--- src/rtl/dmem_bridge_pkg.sv ---
// Shared definitions for the data-memory bridge: access-size encodings,
// FSM state codes, the latched bus request and the request legality check.
package dmem_bridge_pkg;

   // Access size encodings as presented by the core
   localparam logic [1:0] SZ_B = 2'b00;
   localparam logic [1:0] SZ_H = 2'b01;
   localparam logic [1:0] SZ_W = 2'b10;

   // Bridge FSM state codes
   localparam logic [1:0] ST_IDLE = 2'd0;
   localparam logic [1:0] ST_REQ  = 2'd1;
   localparam logic [1:0] ST_WAIT = 2'd2;
   localparam logic [1:0] ST_DONE = 2'd3;

   // Bus request captured when a legal access leaves IDLE
   typedef struct packed {
      logic [31:0] addr;
      logic [3:0]  be;
      logic [31:0] wdata;
      logic        we;
      logic [1:0]  off;
   } bus_req_t;

   // A request is legal when it is naturally aligned for its size, uses a
   // defined size code and does not ask for a load and a store at once.
   function automatic logic req_legal(input logic       rd,
                                      input logic       wr,
                                      input logic [1:0] size,
                                      input logic [1:0] off);
      logic aligned;
      case (size)
         SZ_B:    aligned = 1'b1;
         SZ_H:    aligned = ~off[0];
         SZ_W:    aligned = (off == 2'b00);
         default: aligned = 1'b0;
      endcase
      return aligned & ~(rd & wr);
   endfunction

endpackage

--- src/rtl/dmem_bridge_if.sv ---
// Handshaked memory port: one request channel (valid/ready) carrying address,
// byte enables and write data, plus a read-return channel (rvalid/rdata).
interface dmem_bridge_if;

   logic        valid;
   logic        ready;
   logic        we;
   logic [31:0] addr;
   logic [3:0]  be;
   logic [31:0] wdata;
   logic        rvalid;
   logic [31:0] rdata;

   // The bridge issues requests
   modport master (
      output valid,
      output we,
      output addr,
      output be,
      output wdata,
      input  ready,
      input  rvalid,
      input  rdata
   );

   // The memory accepts requests and returns read data
   modport slave (
      input  valid,
      input  we,
      input  addr,
      input  be,
      input  wdata,
      output ready,
      output rvalid,
      output rdata
   );

endinterface

--- src/rtl/dmem_bridge_lane_align.sv ---
// Byte-lane steering between the core and a 32-bit word-addressed memory.
// Store side: size + address offset -> byte enables and lane-shifted data.
// Load side: returned word shifted down so the addressed byte/half sits at
// bit 0; sign/zero extension is left to the core's load_extend stage.
module dmem_bridge_lane_align
   import dmem_bridge_pkg::*;
(
   input  logic [1:0]  size,
   input  logic [1:0]  req_off,
   input  logic [31:0] wdata,
   output logic [3:0]  be,
   output logic [31:0] wdata_lane,
   input  logic [1:0]  rd_off,
   input  logic [31:0] rdata,
   output logic [31:0] rdata_aligned
);

   genvar gi;
   generate
      for (gi = 0; gi < 4; gi++) begin : g_lane
         logic [2:0] wr_src;
         logic [2:0] rd_src;
         logic       hit_lo;
         logic       hit_hi;

         // Source byte index for this lane; bit 2 flags "outside the word"
         assign wr_src = 3'(gi) - {1'b0, req_off};
         assign rd_src = 3'(gi) + {1'b0, rd_off};

         // Lane is the first or second byte of the access
         assign hit_lo = (2'(gi) == req_off);
         assign hit_hi = (3'(gi) == ({1'b0, req_off} + 3'd1));

         assign be[gi] = (size == SZ_W)
                       | ((size == SZ_B) & hit_lo)
                       | ((size == SZ_H) & (hit_lo | hit_hi));

         assign wdata_lane[8*gi +: 8] =
            wr_src[2] ? 8'h00 : wdata[{wr_src[1:0], 3'b000} +: 8];

         assign rdata_aligned[8*gi +: 8] =
            rd_src[2] ? 8'h00 : rdata[{rd_src[1:0], 3'b000} +: 8];
      end
   endgenerate

endmodule

--- src/rtl/dmem_bridge.sv ---
// Data-memory bridge between a single-cycle core and a valid/ready memory
// port. Legal loads/stores are latched and issued on the bus while the core
// is stalled; the stall drops for one DONE cycle in which the core retires.
// Illegal requests never reach the bus and produce a one-cycle cpu_err.
// Accesses that sit in REQ/WAIT for TIMEOUT cycles are aborted with cpu_err.
module dmem_bridge
   import dmem_bridge_pkg::*;
#(
   parameter int TIMEOUT = 255
) (
   input  logic          clk,
   input  logic          reset,
   input  logic          cpu_rd,
   input  logic          cpu_wr,
   input  logic [31:0]   cpu_addr,
   input  logic [31:0]   cpu_wdata,
   input  logic [1:0]    cpu_size,
   output logic          cpu_stall,
   output logic [31:0]   cpu_rdata,
   output logic          cpu_err,
   dmem_bridge_if.master mem
);

   localparam int               CNT_W   = (TIMEOUT < 1) ? 1 : $clog2(TIMEOUT + 1);
   localparam logic [CNT_W-1:0] CNT_MAX = CNT_W'(TIMEOUT);

   logic [1:0]       state_reg;
   logic [1:0]       state_next;
   logic [CNT_W-1:0] cnt_reg;
   logic [CNT_W-1:0] cnt_next;
   logic             err_reg;
   logic             err_next;
   logic [31:0]      rdata_reg;
   logic [31:0]      rdata_next;
   bus_req_t         req_reg;
   logic             load_req;

   logic             req_any;
   logic             legal;
   logic             in_access;
   logic             timed_out;
   logic [3:0]       lane_be;
   logic [31:0]      lane_wdata;
   logic [31:0]      lane_rdata;

   assign req_any   = cpu_rd | cpu_wr;
   assign legal     = req_legal(cpu_rd, cpu_wr, cpu_size, cpu_addr[1:0]);
   assign in_access = (state_reg == ST_REQ) || (state_reg == ST_WAIT);
   assign timed_out = in_access && (cnt_reg == CNT_MAX);

   // Store lanes come from the live request (latched on accept); load data is
   // aligned with the offset latched alongside the request.
   dmem_bridge_lane_align u_lane_align (
      .size          (cpu_size),
      .req_off       (cpu_addr[1:0]),
      .wdata         (cpu_wdata),
      .be            (lane_be),
      .wdata_lane    (lane_wdata),
      .rd_off        (req_reg.off),
      .rdata         (mem.rdata),
      .rdata_aligned (lane_rdata)
   );

   // Next-state, read capture and timeout decisions for the access FSM
   always_comb begin
      state_next = state_reg;
      cnt_next   = '0;
      err_next   = 1'b0;
      rdata_next = rdata_reg;
      load_req   = 1'b0;
      case (state_reg)
         ST_IDLE: begin
            if (req_any) begin
               if (legal) begin
                  load_req   = 1'b1;
                  state_next = ST_REQ;
               end else begin
                  err_next = 1'b1;
               end
            end
         end
         ST_REQ: begin
            if (timed_out) begin
               err_next   = 1'b1;
               rdata_next = '0;
               state_next = ST_DONE;
            end else if (mem.ready) begin
               if (req_reg.we) begin
                  state_next = ST_DONE;
               end else if (mem.rvalid) begin
                  rdata_next = lane_rdata;
                  state_next = ST_DONE;
               end else begin
                  cnt_next   = cnt_reg + CNT_W'(1);
                  state_next = ST_WAIT;
               end
            end else begin
               cnt_next = cnt_reg + CNT_W'(1);
            end
         end
         ST_WAIT: begin
            if (timed_out) begin
               err_next   = 1'b1;
               rdata_next = '0;
               state_next = ST_DONE;
            end else if (mem.rvalid) begin
               rdata_next = lane_rdata;
               state_next = ST_DONE;
            end else begin
               cnt_next = cnt_reg + CNT_W'(1);
            end
         end
         ST_DONE: begin
            state_next = ST_IDLE;
         end
         default: begin
            state_next = ST_IDLE;
         end
      endcase
   end

   // Core stall: combinational in IDLE so a legal request freezes the core in
   // the cycle it is presented; released only in DONE.
   always_comb begin
      cpu_stall = 1'b0;
      case (state_reg)
         ST_IDLE:         cpu_stall = req_any & legal;
         ST_REQ, ST_WAIT: cpu_stall = 1'b1;
         default:         cpu_stall = 1'b0;
      endcase
   end

   // State, counter, response and latched-request registers
   always_ff @(posedge clk) begin
      if (reset) begin
         state_reg <= ST_IDLE;
         cnt_reg   <= '0;
         err_reg   <= 1'b0;
         rdata_reg <= '0;
         req_reg   <= '0;
      end else begin
         state_reg <= state_next;
         cnt_reg   <= cnt_next;
         err_reg   <= err_next;
         rdata_reg <= rdata_next;
         if (load_req) begin
            req_reg.addr  <= {cpu_addr[31:2], 2'b00};
            req_reg.be    <= lane_be;
            req_reg.wdata <= lane_wdata;
            req_reg.we    <= cpu_wr;
            req_reg.off   <= cpu_addr[1:0];
         end
      end
   end

   // The abort cycle withdraws the request so a late ready cannot be taken
   assign mem.valid = (state_reg == ST_REQ) && !timed_out;
   assign mem.we    = req_reg.we;
   assign mem.addr  = req_reg.addr;
   assign mem.be    = req_reg.be;
   assign mem.wdata = req_reg.wdata;

   assign cpu_rdata = rdata_reg;
   assign cpu_err   = err_reg;

endmodule

--- src/flat_wrapper.sv ---
// flat-port wrapper written by rule: the top's interface ports become plain ports
module dmem_bridge_flat import dmem_bridge_pkg::*;
#(
   parameter int TIMEOUT = 255
)
  (clk, reset, cpu_rd, cpu_wr, cpu_addr, cpu_wdata, cpu_size, cpu_stall, cpu_rdata, cpu_err, mem_valid, mem_we, mem_addr, mem_be, mem_wdata, mem_ready, mem_rvalid, mem_rdata);
  dmem_bridge_if mem_i ();
  input  logic clk;
  input  logic reset;
  input  logic cpu_rd;
  input  logic cpu_wr;
  input  logic [31:0] cpu_addr;
  input  logic [31:0] cpu_wdata;
  input  logic [1:0] cpu_size;
  output logic cpu_stall;
  output logic [31:0] cpu_rdata;
  output logic cpu_err;
  output wire logic [$bits(mem_i.valid)-1:0] mem_valid;
  output wire logic [$bits(mem_i.we)-1:0] mem_we;
  output wire logic [$bits(mem_i.addr)-1:0] mem_addr;
  output wire logic [$bits(mem_i.be)-1:0] mem_be;
  output wire logic [$bits(mem_i.wdata)-1:0] mem_wdata;
  input wire logic [$bits(mem_i.ready)-1:0] mem_ready;
  input wire logic [$bits(mem_i.rvalid)-1:0] mem_rvalid;
  input wire logic [$bits(mem_i.rdata)-1:0] mem_rdata;
  assign mem_valid = mem_i.valid;
  assign mem_we = mem_i.we;
  assign mem_addr = mem_i.addr;
  assign mem_be = mem_i.be;
  assign mem_wdata = mem_i.wdata;
  assign mem_i.ready = mem_ready;
  assign mem_i.rvalid = mem_rvalid;
  assign mem_i.rdata = mem_rdata;
  dmem_bridge #(.TIMEOUT(TIMEOUT)) u_core (.clk(clk), .reset(reset), .cpu_rd(cpu_rd), .cpu_wr(cpu_wr), .cpu_addr(cpu_addr), .cpu_wdata(cpu_wdata), .cpu_size(cpu_size), .cpu_stall(cpu_stall), .cpu_rdata(cpu_rdata), .cpu_err(cpu_err), .mem(mem_i));
endmodule
--- config.mk ---
export PLATFORM = ihp-sg13g2
export DESIGN_NAME = dmem_bridge_flat
export DESIGN_NICKNAME = d
export VERILOG_FILES = /design/src/rtl/dmem_bridge_pkg.sv /design/src/rtl/dmem_bridge_if.sv /design/src/rtl/dmem_bridge_lane_align.sv /design/src/rtl/dmem_bridge.sv /design/src/flat_wrapper.sv
export SDC_FILE = /design/constraint.sdc
export NUM_CORES = 1
export LEC_CHECK = 0
export BUFFER_PORTS_ARGS = -buffer_cell sg13g2_buf_2
export CAP_MARGIN = 20
export CELL_PAD_IN_SITES_DETAIL_PLACEMENT = 1
export CELL_PAD_IN_SITES_GLOBAL_PLACEMENT = 2
export CORE_UTILIZATION = 36
export CTS_CLUSTER_SIZE = 4
export DETAILED_ROUTE_END_ITERATION = 16
export PLACE_DENSITY_LB_ADDON = 0.08
export SYNTH_ARGS = -nofsm -noshare
export SYNTH_HDL_FRONTEND = slang
export SYNTH_HIERARCHICAL = 1
export SYNTH_SLANG_ARGS = --single-unit
--- constraint.sdc ---
create_clock -name clk -period 2.1 [get_ports clk]
set_input_delay 0.21 -clock clk [delete_from_list [all_inputs] [get_ports clk]]
set_output_delay 0.21 -clock clk [all_outputs]
set_load 0.01 [all_outputs]
Word level (Yosys, flattened, before mapping)
Cells that the tools add are included.
- $add $sub $neg: 9
- equal/unequal tests: 17
- shift-type cells: 8
- muxes and demuxes: 37
- bitwise gates (word level): 26
- reduce and logical (&&, ||, !) cells: 12
- operators by type and width (operator ; number):
    variable part select 32 x 6 -> 8 bit ; 8
    2-to-1 mux 32 bit ; 5
    2-to-1 mux 8 bit ; 12
    one-hot mux 32 bit (2 select lines) ; 1
    one-hot mux 8 bit (2 select lines) ; 1
    2-to-1 mux 2 bit ; 7
    bitwise OR 1 bit ; 13
    AND 1 bit ; 11
    adder 8 x 1 -> 8 bit (second input constant) ; 1
    == test 8 bit (second input constant) ; 1
    one-hot mux 2 bit (4 select lines) ; 1
    2-to-1 mux 1 bit ; 7
    adder 2 x 2 -> 3 bit (first input constant) ; 2
    == test 2 bit (second input constant) ; 3
    == test 2 x 3 -> 1 bit (first input constant) ; 2
    zero test 2 bit ; 3
    != test 3 x 2 -> 1 bit (second input constant) ; 2
    subtractor 1 x 2 -> 3 bit (first input constant) ; 2
    subtractor 2 x 2 -> 3 bit (first input constant) ; 2
    == test 2 x 1 -> 1 bit (second input constant) ; 2
    == test 2 bit (first input constant) ; 2
    != test 2 x 1 -> 1 bit (second input constant) ; 2
    one-hot mux 1 bit (2 select lines) ; 2
    AND reduction 4 bit ; 1
    14 further kinds ; 16
- bits in registers: 112
- bits of input ports: 104
- output and inout bits: 104
- logic and storage cells: 118

Longest topological paths before layout
Gate-level depths: netlist of the first run.
- depth after elaboration: 8
- depth in mapped cells: 8
- depth with buffers taken out: 5

Cells and area by module
The synthesis of the first run kept the hierarchy.
- by module, submodules not included (module ; times used ; cells an instance ; area each (um^2) ; seq. area each (um^2)):
    dmem_bridge ; 1 ; 589 ; 9529.2 ; 5486.7
    dmem_bridge_lane_align ; 1 ; 196 ; 2151.8 ; 0.0

Least setup slack after synthesis of the first run
No wires, ideal clock.
- path kind: reg2reg
- start: register u_core.cnt_reg[0]
- end: register u_core.rdata_reg[1] (netlist: u_core/cpu_rdata[1])
- setup time: 0.122 ns
- arrival time: 0.998 ns
- setup slack: 0.980 ns
- cell stages (with the launch flop): 7
- clock period less this slack: 1.120 ns
- cells stage by stage: dfrbpq_1 nand4_1 nor4_2 a21oi_2 buf_4 nand2_1 o21ai_1
- word-level cells in the longest chain between the ends: 4
- RTL lines (what ; line ; text):
    start: declaration ; dmem_bridge.sv:29 ; logic [CNT_W-1:0] cnt_reg;
    start signal: assignment ; dmem_bridge.sv:143 ; cnt_reg <= cnt_next;
    == test 8 bit * ; dmem_bridge.sv:49 ; assign timed_out = in_access && (cnt_reg == CNT_MAX);
    logical AND 1 bit * ; dmem_bridge.sv:49 ;
    != test 3 bit (no line), or another cell as far along ; - ;
    AND reduction 3 bit (no line) / one-hot mux 32 bit (2 select lines) (equally long branches) ; - ;
    end signal: assignment ; dmem_bridge.sv:145 ; rdata_reg <= rdata_next;
    end: declaration ; dmem_bridge.sv:33 ; logic [31:0] rdata_reg;
Every way passes the cells marked *; elsewhere a longest branch is shown, timed or not.
A chain may end at the register's enable or synchronous reset.

Final worst setup path of the first run
- start: register u_core.state_reg[0]
- end: register u_core.rdata_reg[1] (netlist: u_core/cpu_rdata[1])
- word-level cells in the longest chain between the ends: 5
- RTL lines (what ; line ; text):
    start: declaration ; dmem_bridge.sv:27 ; logic [1:0] state_reg;
    start signal: assignment ; dmem_bridge.sv:142 ; state_reg <= state_next;
    == test 2 x 1 -> 1 bit / == test 2 bit (equally long branches) ; dmem_bridge.sv:48, dmem_bridge.sv:71 ;
    logical OR 1 bit ; dmem_bridge.sv:48 ; assign in_access = (state_reg == ST_REQ) || (state_reg == ST_WAIT);
    logical AND 1 bit ; dmem_bridge.sv:49 ;
    != test 3 bit (no line), or another cell as far along ; - ;
    AND reduction 3 bit (no line) / one-hot mux 32 bit (2 select lines) (equally long branches) ; - ;
Parallel ways exist; a longest one is shown, timed or not.

==> flow_summary_export.csv, run 1 <==
group,metric,value,unit
timing,timing.slew.headroom,84.7,%
power,ir_worst_vdd,6100,uV
global_route,grt_max_degree,17,
timing,slew_violations,0,
routing,post_drt_wl_per_cell,26.2,um
routing,wl,28100,um
cells_and_area,multi_input_area,4980,sq um
placed_design,gp_congestion,0.548,
power,switchingPower,0.00109,W
floorplan,n_tap_cell,0,
floorplan,initial_core_util,36.6,%
clocking,clk_latency,0.30,ns
timing,period_minus_slack,1.60,ns
routing,ant_nets,0,
setup_path,setup.worst_path.start,"u_core/state_reg[0]$_SDFFE_PP0P_",
flow_run,maxCapViolations,0,
floorplan,coreArea,31900,sq um
clocking,cts_setup_buffers,0,
placed_design,dp.cells,1054,
synthesis,seq_area_frac_synth,47.0,%
cells_and_area,nets,1177,
routing,num_vias,5604,
timing,setup_tns,0,ns
timing,worst_pin_slew,0.384,ns
timing,fmax,626,MHz
floorplan,rows,47,
timing,clock_skew,0.00550,ns
global_route,grt_antenna_before_repair,0,
synthesis,netlist_instances,785,
timing,drv_fanout,1,
clocking,htreeDepth,4,
placed_design,dpl_cell_area,13800,sq um
global_route,grt_pass1_wl,42300,um
timing,setup_viol,0,
cells_and_area,final_cell_mix,"208 x buf_2, 207 x nand2_1, 116 x a21oi_1, 112 x dfrbpq_1, 112 x tiehi",
synthesis,avgSynthCellArea,14.9,sq um
floorplan,ioPinCount,208,
routing,drt_iter0_markers,175,
power,powerDensity,388,nW/um^2
cells_and_area,fin_cells,1071,
global_route,grt_pass1_vias,6241,
floorplan,die_area,46300,sq um
routing,routed_via_density,5.23,
power,swShare,19.4,%
synthesis,synth_area,11700,sq um
clocking,cts_tree,"built",
setup_path,worstSetupStartpointType,"flip-flop",
routing,metal3_length,14000,um
setup_path,worst_ep_arrival_time,1.76,ns
status,status,"finished, violations left",
floorplan,die_w,215,um
floorplan,dieHeight,215,um
cells_and_area,final_common_cell,"buf_2",
routing,dr.pass1.iters,4,
synthesis,synth_seq_cells,112,
synthesis,ys_types,34,
placed_design,hpwlAfterDp,23400,um
cells_and_area,postLayoutCellArea,14500,sq um
min_path,holdCritPathClass,"in -> reg",
clocking,clockRootBuffer,"buf_8",
clocking,cts_inserted_buffers,17,
timing,rsz0062_at_grt,"no",
power,p_total,0.00563,W
min_path,hold_path_startpoint,"cpu_addr[18]",
timing,holdWs,0.0763,ns
synthesis,yosys_warnings,5,
timing,period_share,76.1,%
routing,metal4WireLength,45,um
power,p_clk_share,31.1,%
cells_and_area,area_delta_synth_final,24.2,%
power,p_leak,1060,nW
cells_and_area,regArea,5490,sq um
clocking,cts.sinks,112,
clocking,clk_path_buf_depth,2,
clocking,cts_resized,0,
global_route,track_usage,8.09,%
cells_and_area,drive_gt1_share,21.8,%
status,violations,"max-fanout violations",
power,comb_power_share,13.2,%
setup_path,required,2.27,ns
setup_path,critical_path_class,"reg -> reg",
timing,hold_viol_final,0,
setup_path,cp-end-kind,"flip-flop",
placed_design,portBuffers,205,
clocking,postCtsHoldBufs,0,
synthesis,synth_flop_cell,"dfrbpq_1",
global_route,gr-total-overflow,0,
cells_and_area,antenna_cells,0,
routing,drc,0,
power,internal-power,0.00454,W
cells_and_area,nFillCells,2307,
power,seqPwrFrac,55.7,%
setup_path,reg2reg_from,"u_core/state_reg[0]$_SDFFE_PP0P_",
setup_path,cp_max_fo,8,
clocking,clk_pin_slew_worst_paths,0.03,ns
routing,metal2_length,14000,um
==> cells in the mapped netlist, types with 2 or more instances <==
cell,number,share of area [%]
nand2_1,207,13
a21oi_1,116,9.0
dfrbpq_1,112,47
buf_1,95,5.9
o21ai_1,53,4.1
nand3b_1,34,3.7
nor2_1,30,1.9
nand2b_1,20,1.6
nor2b_1,19,1.5
and2_1,15,1.2
buf_2,14,1.1
mux2_1,12,1.9
buf_4,8,0.99
mux4_1,6,2.0
inv_1,5,0.23
xnor2_1,5,0.62
buf_8,4,0.81
a21o_1,3,0.33
buf_16,3,1.2
xor2_1,3,0.37
a22oi_1,2,0.19
nand3_1,2,0.16
nand4_1,2,0.19
nor2_2,2,0.19
nor2b_2,2,0.22
nor3_1,2,0.16
or2_1,2,0.16
==> area by class of cell <==
class / count / area share, %
Clock buffer: 17 / 5.16
Inverter: 6 / 0.238
Timing Repair Buffer: 281 / 16.8
Multi-Input combinational cell: 541 / 34.3
Sequential cell: 112 / 37.8
Tie cell: 114 / 5.70
==> final timing paths <==
| check | slack [ns] | end | cells past startpoint |
|---|---|---|---|
| hold / removal | 0.08 | u_core/mem.addr[18]$_SDFFE_PP0P_ | 3 |
| setup / recovery | 0.50 | u_core/cpu_rdata[1]$_SDFFE_PP0P_ | 8 |
| hold reg to reg | 0.29 | u_core/mem.addr[20]$_SDFFE_PP0P_ | 2 |
| setup reg to reg | 0.50 | u_core/cpu_rdata[1]$_SDFFE_PP0P_ | 8 |
==> kinds of logic after synthesis <==
kind of cell	synth area share, %
other	0.124
xor gates and xnor gates	0.994
AOI/OAI and AO/OA	13.9
DFF	47.0
and+or+nand+nor	24.0
buffers and inverters	10.3
muxes	3.82
==> layer usage <==
layer,part of all wire (%),GRT usage (%)
Metal2,50,18.2
Metal3,50,14.5
Metal4,0.16,0
Metal5,0,0
==> power by group through the flow <==
stage	logic, W	registers (W)	clock network, W
CTS	0.000762	0.00314	0.00180
global placement	0.000755	0.00316	0
finish	0.000746	0.00314	0.00175
detailed placement	0.000759	0.00317	0
floorplan	0.000480	0.00316	0
global route	0.000842	0.00315	0.00188
==> metrics by stage <==
stage / setup slack (ns) / utilization [%]
3_3_place_gp: 0.516 / 43.2
2_1_floorplan: 0.980 / -
5_1_grt: 0.292 / 45.5
6_report: 0.503 / 45.5
3_5_place_dp: 0.459 / 43.2
4_1_cts: 0.420 / 45.5
==> critical path: stages, from the launching register on <==
cell and delay [ns]:
dfrbpq_1 0.18, buf_1 0.14, nor2b_1 0.16, a21oi_1 0.09
o21ai_1 0.33, buf_2 0.21, buf_1 0.18, nand3b_1 0.12
o21ai_1 0.06
Power figures use the tool's default switching activity.
==> run 2, diff against run 1 <==
CORE_UTILIZATION = 30   (was 36)
clock period = 1.4 ns   (was 2.1 ns; I/O delays follow)
==> run 2 against run 1 <==
Effect of this change:
- the run still ends with max-fanout violations unresolved
- largest power group unchanged
- register-to-register slack got worse by 0.40 ns
- utilization decreased by 5.3 points
- sequential cell count is the same
- cell count is 4.8% higher
- hold slack got worse by 0.052 ns
==> flow_summary_export.csv, run 2 (synthesized netlist as in run 1, its figures left out) <==
group,metric,value,unit
status,status,"finished, violations left",
status,violations,"max-fanout violations",
placed_design,portBuffers,205,
timing,worst_pin_slew,0.235,ns
cells_and_area,nets,1228,
cells_and_area,final_common_cell,"buf_2",
setup_path,worstReg2RegEnd,"u_core/cpu_rdata[29]$_SDFFE_PP0P_",
cells_and_area,area_delta_synth_final,30.4,%
power,ir_worst_vdd,20800,uV
setup_path,cp-end-kind,"primary output",
global_route,grt_max_degree,17,
global_route,grt_pass1_wl,45600,um
min_path,hold_path_depth,3,
routing,dr.pass1.iters,4,
routing,drc,0,
setup_path,r2r_slack,0.10,ns
timing,fmax,759,MHz
power,p_leak,1400,nW
global_route,grt_antenna_before_repair,0,
routing,wl,30000,um
routing,drt_iter0_markers,186,
global_route,track_usage,7.39,%
floorplan,coreArea,37900,sq um
cells_and_area,final_cell_mix,"222 x buf_2, 207 x nand2_1, 116 x a21oi_1, 112 x tiehi, 111 x dfrbpq_1",
timing,period_minus_slack,1.32,ns
floorplan,ioPinCount,208,
floorplan,n_tap_cell,0,
clocking,clk_path_buf_depth,2,
global_route,gr-total-overflow,0,
routing,metal4WireLength,57,um
min_path,holdPathEnd,"u_core/mem.addr[28]$_SDFFE_PP0P_",
cells_and_area,postLayoutCoreUtil,40.2,%
routing,ant_nets,0,
setup_path,worstSetupStartpointType,"flip-flop",
setup_path,worst_ep_arrival_time,1.18,ns
cells_and_area,regArea,5490,sq um
routing,routed_via_density,5.15,
setup_path,cp_max_fo,4,
timing,drv_fanout,1,
clocking,cts_tree,"built",
floorplan,initial_core_util,30.8,%
floorplan,die_area,54000,sq um
cells_and_area,antenna_cells,0,
clocking,clk_pin_slew_worst_paths,0.03,ns
clocking,htreeDepth,4,
cells_and_area,multi_input_area,4990,sq um
timing,timing.slew.headroom,90.6,%
routing,num_vias,5774,
power,powerDensity,565,nW/um^2
min_path,holdCritPathClass,"in -> reg",
cells_and_area,fin_cells,1122,
timing,clock_skew,0.00480,ns
placed_design,hpwlAfterDp,24600,um
timing,period_share,94.1,%
setup_path,required,1.26,ns
setup_path,reg2reg_from,"u_core/cnt_reg[1]$_SDFF_PP0_",
floorplan,rows,51,
clocking,clk_latency,0.30,ns
global_route,grt_pass1_vias,6514,
setup_path,r2r_cells,8,
placed_design,dp.cells,1074,
cells_and_area,drive_gt1_share,22.9,%
timing,hold_viol_final,0,
setup_path,critical_path_class,"reg -> out",
timing,setup_viol,0,
clocking,cts.sinks,112,
clocking,cts_inserted_buffers,17,
clocking,clockRootBuffer,"buf_8",
routing,metal2_length,15000,um
floorplan,die_w,232,um
floorplan,dieHeight,232,um
flow_run,maxCapViolations,0,
timing,slew_violations,0,
placed_design,gp_congestion,0.568,
routing,post_drt_wl_per_cell,26.8,um
setup_path,setup.worst_path.start,"u_core/cnt_reg[1]$_SDFF_PP0_",
routing,metal3_length,15000,um
min_path,hold_path_startpoint,"cpu_addr[28]",
cells_and_area,nFillCells,2728,
==> run 2: area by class of cell <==
cell class                      count  area share (%)
Tie cell                          114            5.43
Timing Repair Buffer              332            20.7
Clock buffer                       17            4.92
Inverter                            6           0.226
Multi-Input combinational cell    541            32.7
Sequential cell                   112            36.0
==> run 2: worst max-delay path by stage <==
stage                                                    to  slack, ns  cells past startpoint
after floorplan            u_core/cpu_rdata[1]$_SDFFE_PP0P_       0.28                      6
final                                             mem_valid       0.08                      5
after CTS                                         mem_valid       0.04                      5
after detailed placement  u_core/mem.wdata[18]$_SDFFE_PP0P_       0.01                      8
after global routing       u_core/cpu_rdata[5]$_SDFFE_PP0P_      -0.01                      8
after global placement    u_core/mem.wdata[25]$_SDFFE_PP0P_       0.04                      7
==> run 2: worst max-delay path, stage by stage (launching register included) <==
cell	delay, ns
dfrbpq_1	0.22
nand4_1	0.19
nor4_2	0.20
buf_2	0.13
nor2_1	0.05
buf_2	0.10
==> run 2: power by group <==
part / total (W) / internal (W) / switching [W]
Combinational: 0.00123 / 0.000564 / 0.000670
Sequential: 0.00471 / 0.00462 / 0.0000837
Clock: 0.00266 / 0.00171 / 0.000951
Total: 0.00861 / 0.00690 / 0.00171
==> run 2: stage by stage <==
stage	power [W]	area, sq um	setup WS, ns	setup TNS (ns)	hold WS, ns
floorplan	0.00546	12500	0.280	0	0.245
global placement	0.00594	14000	0.0407	0	0.285
detailed placement	0.00594	14000	0.0139	0	0.290
CTS	0.00870	15200	0.0393	0	0.0000734
global route	0.00898	15200	-0.0139	-0.0312	0.000147
finish	0.00861	15200	0.0830	0	0.0240
==> run 2: what timing repair did <==
item | CTS | global route
pin swaps | 0 | 3
setup endpoints to repair | 1 | 31
resized for setup | 0 | 9
hold buffers | 26 | 2
cloned | 0 | 0
hold endpoints to repair | 26 | 2
setup buffers | 1 | 2
==> run 2: per-layer routing <==
layer / vias up / track usage (%) / part of all wire (%)
Metal1: 3174 / - / -
Metal2: 2579 / 16.5 / 50
Metal3: 21 / 13.3 / 50
Metal5: - / 0 / 0
Metal4: 0 / 0 / 0.19
==> run 3, diff against run 2 <==
CORE_UTILIZATION = 36   (was 30)
clock period = 1.7 ns   (was 1.4 ns; I/O delays follow)
==> run 3 against run 2 <==
Effect of this change:
- the run still ends with max-fanout violations unresolved
- count of clock-buffer cells in the layout is the same
- final area shrank 4.0%
- worst setup slack gained 0.19 ns
- hold slack gained 0.012 ns
==> flow_summary_export.csv, run 3 (synthesized netlist as in run 1, its figures left out) <==
group,metric,value,unit
status,status,"finished, violations left",
status,violations,"max-fanout violations",
placed_design,portBuffers,205,
global_route,grt_antenna_before_repair,0,
setup_path,cp-end-kind,"flip-flop",
clocking,clockRootBuffer,"buf_8",
floorplan,coreArea,31900,sq um
floorplan,ioPinCount,208,
power,p_leak,1050,nW
floorplan,die_w,215,um
timing,slew_violations,0,
setup_path,required,1.87,ns
timing,clock_skew,0.00509,ns
cells_and_area,drive_gt1_share,22.0,%
floorplan,die_area,46300,sq um
cells_and_area,antenna_cells,0,
clocking,cts_setup_buffers,0,
cells_and_area,postLayoutCoreUtil,45.9,%
clocking,cts_inserted_buffers,17,
global_route,grt_max_degree,17,
global_route,track_usage,7.98,%
flow_run,maxCapViolations,0,
clocking,htreeDepth,4,
setup_path,cp_max_fo,8,
timing,fmax,699,MHz
setup_path,worst_ep_arrival_time,1.60,ns
setup_path,worstSetupStartpointType,"flip-flop",
clocking,cts_tree,"built",
clocking,clk_pin_slew_worst_paths,0.03,ns
floorplan,n_tap_cell,0,
setup_path,critical_path_class,"reg -> reg",
cells_and_area,final_cell_mix,"211 x buf_2, 207 x nand2_1, 116 x a21oi_1, 112 x dfrbpq_1, 112 x tiehi",
placed_design,gp_congestion,0.555,
power,powerDensity,477,nW/um^2
routing,routed_via_density,5.22,
timing,setup_viol,0,
timing,worst_pin_slew,0.328,ns
clocking,cts.sinks,112,
floorplan,dieHeight,215,um
routing,num_vias,5661,
global_route,gr-total-overflow,0,
routing,dr.pass1.iters,4,
routing,wl,28000,um
min_path,holdCritPathClass,"in -> reg",
clocking,cts_resized,0,
timing,setup_tns,0,ns
min_path,hold_path_depth,3,
routing,post_drt_wl_per_cell,25.8,um
floorplan,initial_core_util,36.6,%
clocking,clk_latency,0.30,ns
routing,drc,0,
global_route,grt_pass1_vias,6424,
cells_and_area,area_delta_synth_final,25.2,%
cells_and_area,nets,1190,
cells_and_area,nFillCells,2307,
setup_path,r2r_cells,8,
routing,drt_iter0_markers,158,
placed_design,hpwlAfterDp,23500,um
timing,drv_fanout,1,
floorplan,rows,47,
routing,ant_nets,0,
global_route,grt_pass1_wl,42100,um
timing,rsz0062_at_grt,"no",
timing,hold_viol_final,0,
timing,period_minus_slack,1.43,ns
power,ir_worst_vdd,9550,uV
timing,timing.slew.headroom,86.9,%
timing,period_share,84.2,%
cells_and_area,final_common_cell,"buf_2",
clocking,clk_path_buf_depth,2,
run 3: changes by cell type in the layout (fill, tap and decap cells not counted), sizes merged:
cell,before,now
buf,321,310
dlygate4sd3,28,1
run 3: layout make-up:
class	instances	area, sq um	area share [%]
Timing Repair Buffer	294	2550	17.4
Clock buffer	17	749	5.12
Inverter	6	34.5	0.236
Multi-Input combinational cell	541	4980	34.1
Tie cell	114	827	5.66
Sequential cell	112	5490	37.5
run 3: critical path, stage by stage, from the launching register on:
cell      delay [ns]
dfrbpq_1        0.20
buf_1           0.13
nand2b_1        0.12
nand2_1         0.14
o21ai_1         0.14
buf_1           0.23
buf_1           0.19
nand3b_1        0.11
o21ai_1         0.05
run 3: routing by layer:
layer	vias to the layer above	global-route usage (%)	routed length, um
Metal5	-	0	0
Metal3	29	14.4	13900
Metal4	0	0.134	418
Metal1	3096	-	-
Metal2	2536	17.6	13600
run 3: stage by stage:
stage | hold slack, ns | cell area, sq um | setup WS [ns] | std cells | total power [W]
3_3_place_gp | 0.286 | 13900 | 0.250 | 1066 | 0.00485
4_1_cts | 0.00913 | 14600 | 0.239 | 1083 | 0.00705
5_1_grt | 0.00112 | 14600 | 0.112 | 1084 | 0.00725
6_report | 0.0358 | 14600 | 0.269 | 1084 | 0.00698
3_5_place_dp | 0.289 | 13900 | 0.205 | 1066 | 0.00485
2_1_floorplan | 0.275 | 12500 | 0.580 | 897 | 0.00449
run 3: what timing repair did:
item,4_1_cts,5_1_grt
endpoints found under the hold margin,0,1
hold buffers,0,1
setup endpoints to repair,0,0
run 3: final timing paths:
check                                                        from                                end  slack, ns
worst max-delay path             u_core/state_reg[0]$_SDFFE_PP0P_  u_core/cpu_rdata[27]$_SDFFE_PP0P_       0.27
worst min-delay path                                  cpu_addr[6]    u_core/mem.addr[6]$_SDFFE_PP0P_       0.04
worst max register to register   u_core/state_reg[0]$_SDFFE_PP0P_  u_core/cpu_rdata[27]$_SDFFE_PP0P_       0.27
worst min register to register  u_core/cpu_rdata[19]$_SDFFE_PP0P_  u_core/cpu_rdata[19]$_SDFFE_PP0P_       0.30
run 3: power by group:
group          internal (W)  total, W  switching, W
logic              0.000402  0.000935      0.000533
clock network       0.00141   0.00218      0.000765
registers           0.00381   0.00387     0.0000651
